`config.mk`:
```
export PLATFORM = asap7
export DESIGN_NAME = spi_host
export DESIGN_NICKNAME = d
export VERILOG_FILES = /design/src/rtl/spi_host_pkg.sv /design/src/rtl/spi_host_shifter.sv /design/src/rtl/spi_host.sv
export SDC_FILE = /design/constraint.sdc
export NUM_CORES = 1
export LEC_CHECK = 0
export BUFFER_PORTS_ARGS = -buffer_cell BUFx2_ASAP7_75t_R
export CAP_MARGIN = 15
export CORE_MARGIN = 0.75
export CORE_UTILIZATION = 45
export CORNER = TC
export CTS_BUF_LIST = BUFx4_ASAP7_75t_R BUFx8_ASAP7_75t_R
export CTS_CLUSTER_SIZE = 20
export DETAILED_ROUTE_END_ITERATION = 10
export GPL_ROUTABILITY_DRIVEN = 0
export MAX_ROUTING_LAYER = M5
export PLACE_DENSITY_LB_ADDON = 0.12
export SLEW_MARGIN = 40
export SYNTH_ARGS = -nofsm -noshare
export SYNTH_HDL_FRONTEND = slang
export SYNTH_SLANG_ARGS = --single-unit
```
`constraint.sdc`:
```
# times in ps, capacitances in fF
create_clock -name clk -period 662 [get_ports clk]
set_clock_uncertainty 20 [all_clocks]
set_input_delay 165.5 -clock clk [delete_from_list [all_inputs] [get_ports clk]]
set_output_delay 165.5 -clock clk [all_outputs]
set_load 5 [all_outputs]
```
`src/rtl/spi_host_pkg.sv`:
```
// Shared constants for the spi_host MMIO SPI master: register map, FSM encoding
// and control/status bit positions.
package spi_host_pkg;

  localparam logic [7:0] ADDR_CTRL    = 8'h08;
  localparam logic [7:0] ADDR_STATUS  = 8'h09;
  localparam logic [7:0] ADDR_DIVISOR = 8'h0a;
  localparam logic [7:0] ADDR_SS      = 8'h0b;
  localparam logic [7:0] ADDR_CONFIG  = 8'h0c;
  localparam logic [7:0] ADDR_TX_DATA = 8'h10;
  localparam logic [7:0] ADDR_RX_DATA = 8'h11;

  localparam int CTRL_START  = 0;
  localparam int STATUS_BUSY = 0;

  typedef enum logic [1:0] {
    ST_IDLE   = 2'd0,
    ST_SCK_LO = 2'd1,
    ST_SCK_HI = 2'd2
  } state_t;

endpackage

```
`src/rtl/spi_host_shifter.sv`:
```
// Byte shifter for spi_host: tx/rx shift registers, bit counter and bit order.
// Driven by load/sample/shift/latch strobes from the sequencing FSM.
module spi_host_shifter
  import spi_host_pkg::*;
(
  input  logic       clk,
  input  logic       reset,
  input  logic       i_load,
  input  logic       i_sample,
  input  logic       i_shift,
  input  logic       i_latch,
  input  logic       i_lsb_first,
  input  logic [7:0] i_tx_data,
  input  logic       i_miso,
  output logic       o_mosi,
  output logic       o_last,
  output logic [7:0] o_rx_data
);

  logic [7:0] r_tx_shift;
  logic [7:0] r_rx_shift;
  logic [2:0] r_bit_ctr;
  logic       r_mosi;
  logic [7:0] r_rx_data;

  always_ff @(posedge clk or posedge reset) begin
    if (reset) begin
      r_tx_shift <= '0;
      r_rx_shift <= '0;
      r_bit_ctr  <= '0;
      r_mosi     <= 1'b0;
      r_rx_data  <= '0;
    end else begin
      if (i_load) begin
        r_tx_shift <= i_tx_data;
        r_bit_ctr  <= '0;
        r_mosi     <= i_lsb_first ? i_tx_data[0] : i_tx_data[7];
      end else if (i_shift) begin
        r_bit_ctr <= r_bit_ctr + 3'd1;
        if (i_lsb_first) begin
          r_tx_shift <= {1'b0, r_tx_shift[7:1]};
          r_mosi     <= r_tx_shift[1];
        end else begin
          r_tx_shift <= {r_tx_shift[6:0], 1'b0};
          r_mosi     <= r_tx_shift[6];
        end
      end
      // LSB-first assembles from the top so the first bit ends in bit0
      if (i_sample)
        r_rx_shift <= i_lsb_first ? {i_miso, r_rx_shift[7:1]} : {r_rx_shift[6:0], i_miso};
      if (i_latch)
        r_rx_data <= r_rx_shift;
    end
  end

  assign o_mosi    = r_mosi;
  assign o_last    = (r_bit_ctr == 3'd7);
  assign o_rx_data = r_rx_data;

endmodule

```
`src/rtl/spi_host.sv`:
```
// MMIO SPI master, mode 0, 8-bit transfers, software chip select, programmable SCK divider.
// Optional LSB-first CONFIG register enabled by defining SPI_HOST_LSB_FIRST_EN.
module spi_host
  import spi_host_pkg::*;
#(
  parameter int                   DIV_WIDTH = 16,
  parameter logic [DIV_WIDTH-1:0] DIV_RESET = 16'd4
) (
  input  logic        clk,
  input  logic        reset,
  input  logic        cs,
  input  logic        we,
  input  logic [7:0]  address,
  input  logic [31:0] write_data,
  output logic [31:0] read_data,
  output logic        ready,
  output logic        spi_ss,
  output logic        spi_sck,
  output logic        spi_mosi,
  input  logic        spi_miso
);

  state_t r_state;
  state_t w_next;

  logic [DIV_WIDTH-1:0] r_divisor;
  logic [DIV_WIDTH-1:0] r_div_ctr;
  logic [DIV_WIDTH-1:0] w_div_max;
  logic [7:0]           r_tx_data;
  logic                 r_ss;
  logic                 r_sck;
  logic                 r_ready;
  logic [31:0]          r_rdata;
  logic [31:0]          w_rdata;

  logic w_busy, w_wr, w_start, w_tc, w_last;
  logic w_load, w_sample, w_shift, w_latch;
  logic w_lsb_first;
  logic [7:0] w_rx_data;
  logic w_unused;

  assign w_unused = ^write_data;
  assign w_busy   = (r_state != ST_IDLE);
  assign w_wr     = cs & we;
  assign w_start  = w_wr && (address == ADDR_CTRL) && write_data[CTRL_START] && !w_busy;

  // A divisor of 0 behaves as 1
  assign w_div_max = (r_divisor == '0) ? '0 : r_divisor - DIV_WIDTH'(1);
  assign w_tc      = (r_div_ctr == w_div_max);

  always_ff @(posedge clk or posedge reset) begin
    if (reset) r_state <= ST_IDLE;
    else       r_state <= w_next;
  end

  always_comb begin
    w_next   = r_state;
    w_load   = 1'b0;
    w_sample = 1'b0;
    w_shift  = 1'b0;
    w_latch  = 1'b0;
    case (r_state)
      ST_IDLE: begin
        if (w_start) begin
          w_load = 1'b1;
          w_next = ST_SCK_LO;
        end
      end
      ST_SCK_LO: begin
        if (w_tc) begin
          w_sample = 1'b1;
          w_next   = ST_SCK_HI;
        end
      end
      ST_SCK_HI: begin
        if (w_tc) begin
          if (w_last) begin
            w_latch = 1'b1;
            w_next  = ST_IDLE;
          end else begin
            w_shift = 1'b1;
            w_next  = ST_SCK_LO;
          end
        end
      end
      default: w_next = ST_IDLE;
    endcase
  end

  always_ff @(posedge clk or posedge reset) begin
    if (reset) begin
      r_div_ctr <= '0;
      r_sck     <= 1'b0;
    end else begin
      if (w_load || (w_busy && w_tc))
        r_div_ctr <= '0;
      else if (w_busy)
        r_div_ctr <= r_div_ctr + DIV_WIDTH'(1);
      if (w_sample)
        r_sck <= 1'b1;
      else if (r_state == ST_SCK_HI && w_tc)
        r_sck <= 1'b0;
    end
  end

  always_ff @(posedge clk or posedge reset) begin
    if (reset) begin
      r_divisor <= DIV_RESET;
      r_tx_data <= '0;
      r_ss      <= 1'b1;
    end else if (w_wr) begin
      if (address == ADDR_DIVISOR && !w_busy) r_divisor <= write_data[DIV_WIDTH-1:0];
      if (address == ADDR_TX_DATA && !w_busy) r_tx_data <= write_data[7:0];
      if (address == ADDR_SS)                 r_ss      <= write_data[0];
    end
  end

`ifdef SPI_HOST_LSB_FIRST_EN
  logic r_lsb_first;

  always_ff @(posedge clk or posedge reset) begin
    if (reset)
      r_lsb_first <= 1'b0;
    else if (w_wr && address == ADDR_CONFIG && !w_busy)
      r_lsb_first <= write_data[0];
  end

  assign w_lsb_first = r_lsb_first;
`else
  assign w_lsb_first = 1'b0;
`endif

  always_comb begin
    w_rdata = '0;
    case (address)
      ADDR_STATUS:  w_rdata[STATUS_BUSY]    = w_busy;
      ADDR_DIVISOR: w_rdata[DIV_WIDTH-1:0]  = r_divisor;
      ADDR_SS:      w_rdata[0]              = r_ss;
      ADDR_TX_DATA: w_rdata[7:0]            = r_tx_data;
      ADDR_RX_DATA: w_rdata[7:0]            = w_rx_data;
`ifdef SPI_HOST_LSB_FIRST_EN
      ADDR_CONFIG:  w_rdata[0]              = w_lsb_first;
`endif
      default:      w_rdata = '0;
    endcase
  end

  always_ff @(posedge clk or posedge reset) begin
    if (reset) begin
      r_ready <= 1'b0;
      r_rdata <= '0;
    end else begin
      r_ready <= cs;
      r_rdata <= cs ? w_rdata : '0;
    end
  end

  spi_host_shifter u_shifter (
    .clk        (clk),
    .reset      (reset),
    .i_load     (w_load),
    .i_sample   (w_sample),
    .i_shift    (w_shift),
    .i_latch    (w_latch),
    .i_lsb_first(w_lsb_first),
    .i_tx_data  (r_tx_data),
    .i_miso     (spi_miso),
    .o_mosi     (spi_mosi),
    .o_last     (w_last),
    .o_rx_data  (w_rx_data)
  );

  assign read_data = r_rdata;
  assign ready     = r_ready;
  assign spi_ss    = r_ss;
  assign spi_sck   = r_sck;

endmodule

```
==> results of run 1 <==
-- synthesized netlist by cell type (all sizes together) --
cell / number
AND4: 15
AND5: 2
OR5: 11
INV: 70
BUF: 43
OA21: 46
DFFASRHQN: 88
AO222: 1
OR2: 12
NAND2: 32
OA211: 2
AO221: 2
AND2: 19
AO21: 29
OA222: 4
OR4: 28
AO22: 1
TIELO: 1
NAND3: 1
AO32: 3
OA22: 1
XNOR2: 14
NOR3: 8
AND3: 29
OR3: 15
OAI21: 15
OA31: 4
NOR2: 25
OA33: 6
XOR2: 9
TIEHI: 1
AOI21: 9
-- flip-flops by register name, summed over array words and instances, names as in the netlist --
register              flops
r_div_ctr                16
r_divisor                16
r_state                   2
r_tx_data                 8
read_data                16
ready                     1
spi_sck                   1
spi_ss                    1
u_shifter.o_mosi          1
u_shifter.o_rx_data       8
u_shifter.r_bit_ctr       3
u_shifter.r_rx_shift      8
u_shifter.r_tx_shift      7
-- final timing paths --
check	from	cells past startpoint	endpoint
worst max register to register	r_divisor[4]$_DFFE_PP0P_	9	u_shifter.r_rx_shift[5]$_DFFE_PP0P_
max in group asynchronous	reset	4	spi_ss$_DFFE_PP1P_
min in group asynchronous	reset	2	u_shifter.r_rx_shift[2]$_DFFE_PP0P_
worst min-delay path	u_shifter.r_bit_ctr[2]$_DFFE_PP0P_	1	u_shifter.r_bit_ctr[2]$_DFFE_PP0P_
worst min register to register	u_shifter.r_bit_ctr[2]$_DFFE_PP0P_	1	u_shifter.r_bit_ctr[2]$_DFFE_PP0P_
worst max-delay path	r_divisor[4]$_DFFE_PP0P_	9	u_shifter.r_rx_shift[5]$_DFFE_PP0P_
-- per-layer routing --
layer / vias to the layer above / GRT usage / wire (um)
M7: - / - / 0
M6: 0 / - / 0
M5: 0 / 0.0241 / 44
M4: 53 / 0.0210 / 98
M3: 271 / 0.177 / 755
M2: 3071 / 0.232 / 659
M1: 2024 / - / -
-- worst max-delay path: stages, from the launching register on --
cell and delay [ps]:
DFFASRHQNx1 92, AND3x1 70, NAND2x2 19, OR3x1 61
AO22x1 42, OR5x1 47, OR4x1 41, BUFx3 49
NOR3x1 60, OA21x2 37
-- area by class of cell --
| class | count | share of cell area |
|---|---|---|
| Clock inverter | 5 | 0.00454 |
| Sequential cell | 88 | 0.385 |
| Clock buffer | 10 | 0.0126 |
| Tap cell | 96 | 0.0323 |
| Timing Repair Buffer | 56 | 0.0551 |
| Multi-Input combinational cell | 343 | 0.423 |
| Inverter | 70 | 0.0358 |
| Tie cell | 104 | 0.0524 |
-- cell families after synthesis --
group / count (synthesis) / share of synthesized area
buffers and inverters: 113 / 0.0899
DFF: 88 / 0.433
and+or+nand+nor: 197 / 0.249
xor gates and xnor gates: 23 / 0.0479
AOI/OAI and AO/OA: 123 / 0.179
other: 2 / 0.00114
-- through the flow --
step	hold slack (ps)	instance area, sq um	cells	total power [uW]
2_1_floorplan	36.7	81.5	648	116
3_3_place_gp	38.0	84.3	753	119
3_5_place_dp	40.2	84.6	755	119
4_1_cts	39.2	86.1	770	206
5_1_grt	40.4	86.8	772	213
6_report	39.1	86.8	772	205
-- power by group --
group,leakage (uW),total (uW),switching (uW),internal (uW)
clock network,0.00175,88.2,55.3,32.9
registers,0.0141,98.9,0.0628,98.8
logic,0.0536,18.4,13.9,4.41
==> impl_metrics.toml, run 1 <==
[outcome]
status = "finished clean"

[timing]
drv_slew = 0
fmax_mhz = 1750
setup_viol = 0
layout_worst_path_cycle_share = 0.863
layout_min_cycle_time_ps = 571
rsz0062_at_grt = "no"
relSlewSlack = 0.581
worst_slew_pin_slew_ps = 134
setup_ws_ps = 91.0
hold_viol = 0
tns_ps = 0

[floorplan]
io_pins = 81
start_util = 0.455
die_width_um = 14.6
core_region_area_sq_um = 169
num_rows = 48
die_h_um = 14.6
dieArea_sq_um = 213

[critical_path]
cp-start-kind = "register"
r2r_slack_ps = 91
crit_type = "reg -> reg"
worst-path-max-fanout = 38
crit_arrival_ps = 599
required_ps = 690
end_kind = "register"

[cts]
postCtsSetupRepairBufs = 0
clkLatencyLatePin_ps = 67
ctsResizeCount = 0
cts-hold-fix-buffers = 0
cts_buffer_depth = 2
cts_sinks = 88
htree_levels = 3
root_buffer = "BUFx4"
cts_tree = "done"
clk_pin_slew_worst_paths_ps = 27
numCtsBuffers = 9

[route]
viasPerCell = 7.02
antenna_left = 0
vias = 5419
drt-total-wl_um = 1560
dr.pass1.iters = 2
route.detailed.wl_per_inst_um = 2.02
drtIter0Drc = 255
drc = 0

[placed_design]
portBuffers = 48
dpl.hpwl_um = 1150
dp_worst_setup_slack_ps = 74.4

[job]
cap_violations = 0

[layout]
multi_input_area_sq_um = 36.7
num_antenna_cells = 0
regArea_sq_um = 33.4
final_nets = 717
area_growth_pct = 12.6
drive_above_1_share = 0.288
final_cell_mix = "DFFASRHQNx1, TIEHIx1, INVx1, BUFx2, OA21x2"
postLayoutCoreUtil = 0.512
fillCellCount = 892

[synthesis]
seq_area_frac_synth = 0.433
synth_area_leaders = "DFFASRHQNx1, OA21x2, INVx1, OR4x1, NAND2x1"
yosysUniqueCellTypes = 40
synth_area_sq_um = 77.0
yosys_register_bits = 88
synthCells = 546
synth_area_leader_cell = "DFFASRHQNx1"
postSynthAreaPerCell_sq_um = 0.141
synth_top_area_frac = 0.433
ys_warn_count = 1

[global_route]
grtUsageTotal = 0.120
grt_max_degree = 55
grt_pass1_vias = 4950
grt_overflow = 0
grt_pass1_wl_um = 2500

[worst_hold_path]
hp-class = "reg -> reg"

[power_and_ir_drop]
p_per_area_nw_per_um2 = 2370
ir_worst_vdd_uv = 1060
power_leakage_uw = 0.0694
Power figures use the tool's default switching activity.
==> inputs of run 2 (changes only) <==
SYNTH_HIERARCHICAL = 1   (was default)
SYNTH_MINIMUM_KEEP_SIZE = 0   (was default)
==> run 2 against run 1 <==
Flip-flop and latch count rose by 1; first-iteration DRC count fell by 54%; non-clock buffer count up 3; clock power is 10% higher; worst setup slack worse by 28 ps; critical path depth unchanged; largest cell class unchanged.
==> impl_metrics.toml, run 2 <==
[route]
vias = 5997
dr.max_layer_used = "M5"
route.detailed.wl_per_inst_um = 2.01
wl_m4_um = 122
drt-total-wl_um = 1720
antenna_left = 0
drtIter0Drc = 117
drc = 0
dr.pass1.iters = 4
wl_m3_um = 802
viasPerCell = 7.00
drt-m2-wl_um = 754

[timing]
hold_viol = 0
relSlewSlack = 0.572
layout_worst_path_cycle_share = 0.905
holdWs_ps = 42.6
fmax_mhz = 1670
setup_viol = 0
tns_ps = 0
layout_min_cycle_time_ps = 599
worst_slew_pin_slew_ps = 137
rsz0062_at_grt = "no"
drv_slew = 0

[layout]
drive_above_1_share = 0.301
num_antenna_cells = 0
final_cell_mix = "DFFASRHQNx1, TIEHIx1, INVx1, NAND2x1"
final_nets = 797
final_cell_area_sq_um = 94.6
layoutNonFillerInstCount = 857
area_growth_pct = 10.9

[placed_design]
dpl.hpwl_um = 1310
placed_cell_area_sq_um = 92.2
dp_cells = 839
portBuffers = 48

[power_and_ir_drop]
p_per_area_nw_per_um2 = 2310
seqPwrFrac = 0.465
power_uw = 219
switching_power_uw = 73.7
power.share.switching = 0.337
p_clk_frac = 0.445
ir_worst_vdd_uv = 951
p_comb_frac = 0.090
internal_power_uw = 145
power_leakage_uw = 0.0791

[global_route]
grt_pass1_wl_um = 2710
grt_max_degree = 39
grt_overflow = 0
grtUsageTotal = 0.120
grt_pass1_vias = 5487

[critical_path]
crit_arrival_ps = 629
cp_top_family = "simple AND/OR/NAND/NOR gates"
cp-start-kind = "register"
r2r-end = "u_shifter/o_rx_data[4]$_DFFE_PP0P_"
worst-path-buf-inv = 0
worstPathCellList = "AND4x1, AND4x1, NOR3x1, OR5x1, OR5x1, NOR2x1, AND2x2, AND3x1, OA21x2"
crit_type = "reg -> reg"
r2r_slack_ps = 63
r2r_start = "r_divisor[10]$_DFFE_PP0P_"
cpMaxStageDelayCell = "DFFASRHQNx1"
end_kind = "register"
reg2regPathDepth = 9
critical-path-max-stage-delay_ps = 88
cp.depth = 9
worst-path-max-fanout = 16
required_ps = 691

[cts]
ctsResizeCount = 0
clkLatencyLatePin_ps = 67
htree_levels = 3
root_buffer = "BUFx4"
cts-hold-fix-buffers = 0
cts_sinks = 89
cts_tree = "done"
cts_buffer_depth = 2
numCtsBuffers = 9
clk_pin_slew_worst_paths_ps = 30
postCtsSetupRepairBufs = 0

[synthesis]
seq_area_frac_synth = 0.395
synth_top_area_frac = 0.395
synth_area_leader_cell = "DFFASRHQNx1"
ys_warn_count = 33
synth_area_leaders = "DFFASRHQNx1, NAND2x1, OA21x2, INVx1, AND2x2"
ys.flop_type = "DFFASRHQNx1"
yosys_register_bits = 89
synth_area_sq_um = 85.3
synthCells = 632
synth_common_cells = "DFFASRHQNx1, INVx1, NAND2x1"
async_flop_share = 1.00
yosysUniqueCellTypes = 46
postSynthAreaPerCell_sq_um = 0.135

[outcome]
status = "finished clean"

[floorplan]
start_util = 0.461
dieArea_sq_um = 233
io_pins = 81
die_h_um = 15.3
die_width_um = 15.3
num_rows = 50
core_region_area_sq_um = 185

[worst_hold_path]
hold_depth = 1
hp-start = "spi_sck$_DFFE_PP0P_"
hp-class = "reg -> reg"
worst_hold_path.endpoint = "spi_sck$_DFFE_PP0P_"

[job]
cap_violations = 0
run 2: power by group through the flow:
stage | sequential, uW | clock (uW) | combinational, uW
2_1_floorplan | 105 | 0 | 16.1
3_3_place_gp | 105 | 0 | 18.3
3_5_place_dp | 105 | 0 | 18.4
4_1_cts | 102 | 98.5 | 18.4
5_1_grt | 102 | 103 | 21.0
6_report | 102 | 97.3 | 19.6
run 2: routing by layer:
layer / global-route usage / vias up
M1: - / 2264
M2: 0.241 / 3395
M3: 0.169 / 298
M4: 0.0197 / 40
M5: 0.0226 / 0
M6: - / 0
M7: - / -
run 2: layout make-up:
type | count | area (sq um)
clock buffers | 11 | 1.27
inverters | 91 | 4.05
fillers | 1010 | 90.6
repair buffers | 59 | 4.75
flip-flops and latches | 89 | 33.7
multi-input cells | 396 | 42.5
tie cells | 106 | 4.64
clock inverters | 5 | 0.656
well taps | 100 | 2.92
run 2: kinds of logic (layout without fill, tap and decap cells):
logic type	after synthesis	count (layout)	synth area share
simple gates	232	232	0.262
compound gates	147	147	0.205
buf+inv	144	166	0.104
flops	89	89	0.395
xor+xnor	17	17	0.0320
other cells	3	106	0.00154
run 2: through the flow:
step | util | setup WS, ps
2_1_floorplan | - | 139
3_3_place_gp | 0.498 | 74.0
3_5_place_dp | 0.498 | 69.5
4_1_cts | 0.508 | 64.4
5_1_grt | 0.511 | 44.6
6_report | 0.511 | 62.7
run 2: how the worst max path moves through the flow:
| stage | endpoint | from |
|---|---|---|
| 2_1_floorplan | u_shifter/r_tx_shift[2]$_DFFE_PP0P_ | r_divisor[9]$_DFFE_PP0P_ |
| 3_3_place_gp | u_shifter/o_rx_data[3]$_DFFE_PP0P_ | r_divisor[8]$_DFFE_PP0P_ |
| 3_5_place_dp | u_shifter/o_rx_data[6]$_DFFE_PP0P_ | r_divisor[10]$_DFFE_PP0P_ |
| 4_1_cts | u_shifter/o_rx_data[6]$_DFFE_PP0P_ | r_divisor[10]$_DFFE_PP0P_ |
| 5_1_grt | u_shifter/o_rx_data[4]$_DFFE_PP0P_ | r_divisor[10]$_DFFE_PP0P_ |
| 6_report | u_shifter/o_rx_data[4]$_DFFE_PP0P_ | r_divisor[10]$_DFFE_PP0P_ |
==> inputs of run 3 (changes only) <==
CTS_BUF_LIST = BUFx16f_ASAP7_75t_R   (was BUFx4_ASAP7_75t_R BUFx8_ASAP7_75t_R)
GPL_ROUTABILITY_DRIVEN = default   (was 0)
==> run 3 against run 2 <==
Sequential share of layout area is 0.64 points lower; flip-flop and latch count stayed put; worst hold slack better by 1.5 ps; via count is 0.45% lower.
==> impl_metrics.toml, run 3 (synthesized netlist as in run 2, its figures left out) <==
[cts]
cts_buffer_depth = 2
clkLatencyLatePin_ps = 49
htree_levels = 3
postCtsSetupRepairBufs = 0
clk_pin_slew_worst_paths_ps = 14
root_buffer = "BUFx16f"
cts_sinks = 89
ctsResizeCount = 0
cts_tree = "done"
cts-hold-fix-buffers = 0
numCtsBuffers = 9

[global_route]
grt_pass1_vias = 5462
grtUsageTotal = 0.120
grt_max_degree = 39
grt_overflow = 0
grt_pass1_wl_um = 2720

[power_and_ir_drop]
seqPwrFrac = 0.356
power.share.switching = 0.291
switching_power_uw = 84.4
p_per_area_nw_per_um2 = 3010
ir_worst_vdd_uv = 1340
p_clk_frac = 0.576
p_comb_frac = 0.068
internal_power_uw = 205
power_leakage_uw = 0.0823

[timing]
layout_worst_path_cycle_share = 0.903
drv_slew = 0
layout_min_cycle_time_ps = 598
worst_slew_pin_slew_ps = 137
setup_viol = 0
relSlewSlack = 0.573
hold_viol = 0
tns_ps = 0
fmax_mhz = 1670
rsz0062_at_grt = "no"

[critical_path]
required_ps = 671
cp.depth = 9
worst-path-max-fanout = 16
crit_type = "reg -> reg"
critical-path-max-stage-delay_ps = 87
end_kind = "register"
cp_top_family = "simple AND/OR/NAND/NOR gates"
crit_start = "r_divisor[10]$_DFFE_PP0P_"
worstPathCellList = "AND4x1, AND4x1, NOR3x1, OR5x1, OR5x1, NOR2x1, AND2x2, AND3x1, OA21x2"
crit_arrival_ps = 607
r2r-end = "u_shifter/o_rx_data[4]$_DFFE_PP0P_"
timing.critical_path.to = "u_shifter/o_rx_data[4]$_DFFE_PP0P_"
reg2regPathDepth = 9
r2r_slack_ps = 64
cp-start-kind = "register"
r2r_start = "r_divisor[10]$_DFFE_PP0P_"
worst-path-buf-inv = 0
cpMaxStageDelayCell = "AND4x1"

[job]
cap_violations = 0

[route]
viasPerCell = 6.97
dr.pass1.iters = 3
vias = 5970
drt-total-wl_um = 1720
drtIter0Drc = 118
route.detailed.wl_per_inst_um = 2.01
antenna_left = 0
drc = 0

[floorplan]
core_region_area_sq_um = 185
start_util = 0.461
dieArea_sq_um = 233
io_pins = 81
die_h_um = 15.3
die_width_um = 15.3
num_rows = 50

[layout]
drive_above_1_share = 0.301
postLayoutCoreUtil = 0.520
final_cell_mix = "DFFASRHQNx1, TIEHIx1, INVx1, NAND2x1"
final_nets = 797
layoutNonFillerInstCount = 857
area_growth_pct = 12.9
num_antenna_cells = 0

[worst_hold_path]
hp-class = "reg -> reg"
hold_depth = 1

[placed_design]
dp_cells = 839
portBuffers = 48
gp_congestion = 0.636
dpl.hpwl_um = 1310

[outcome]
status = "finished clean"
run 3: cell count changes in the layout (fill, tap and decap cells not counted), sizes merged:
| cell | before | now |
|---|---|---|
| BUF | 70 | 68 |
| INV | 95 | 97 |
run 3: layout make-up:
cell class / count / area (sq um)
timing repair buffer: 59 / 4.75
tie: 106 / 4.64
clock buffer: 9 / 2.89
sequential: 89 / 33.7
tap: 100 / 2.92
clock inverter: 7 / 0.773
multi-input combinational: 396 / 42.5
inverter: 91 / 4.05
fill: 1001 / 88.9
run 3: layer usage:
layer | vias to the layer above | GRT usage | routed length (um)
M4 | 39 | 0.0207 | 116
M1 | 2264 | - | -
M5 | 0 | 0.0223 | 42
M7 | - | - | 0
M6 | 0 | - | 0
M3 | 285 | 0.169 | 802
M2 | 3382 | 0.242 | 761
run 3: worst min-delay path by stage:
stage                             start                   to  slack [ps]
finish              spi_sck$_DFFE_PP0P_  spi_sck$_DFFE_PP0P_          44
global route        spi_sck$_DFFE_PP0P_  spi_sck$_DFFE_PP0P_          46
CTS                 spi_sck$_DFFE_PP0P_  spi_sck$_DFFE_PP0P_          43
detailed placement  spi_sck$_DFFE_PP0P_  spi_sck$_DFFE_PP0P_          44
global placement    spi_sck$_DFFE_PP0P_  spi_sck$_DFFE_PP0P_          43
floorplan           spi_sck$_DFFE_PP0P_  spi_sck$_DFFE_PP0P_          41
run 3: power groups by stage:
stage	registers (uW)	clock network, uW	logic (uW)
after floorplan	105	0	16.1
after global placement	105	0	18.3
after detailed placement	105	0	18.4
after CTS	103	169	18.4
after global routing	103	173	21.0
final	103	167	19.6
run 3: through the flow:
step                      power [uW]  hold WS, ps  setup WS (ps)  cell area (sq um)
after CTS                        290         43.4           65.7               95.8
after detailed placement         124         43.6           69.5               92.2
after global routing             297         45.9           46.3               96.3
final                            290         44.1           64.1               96.3
after floorplan                  122         40.6            139               89.8
after global placement           124         43.1           74.0               92.2
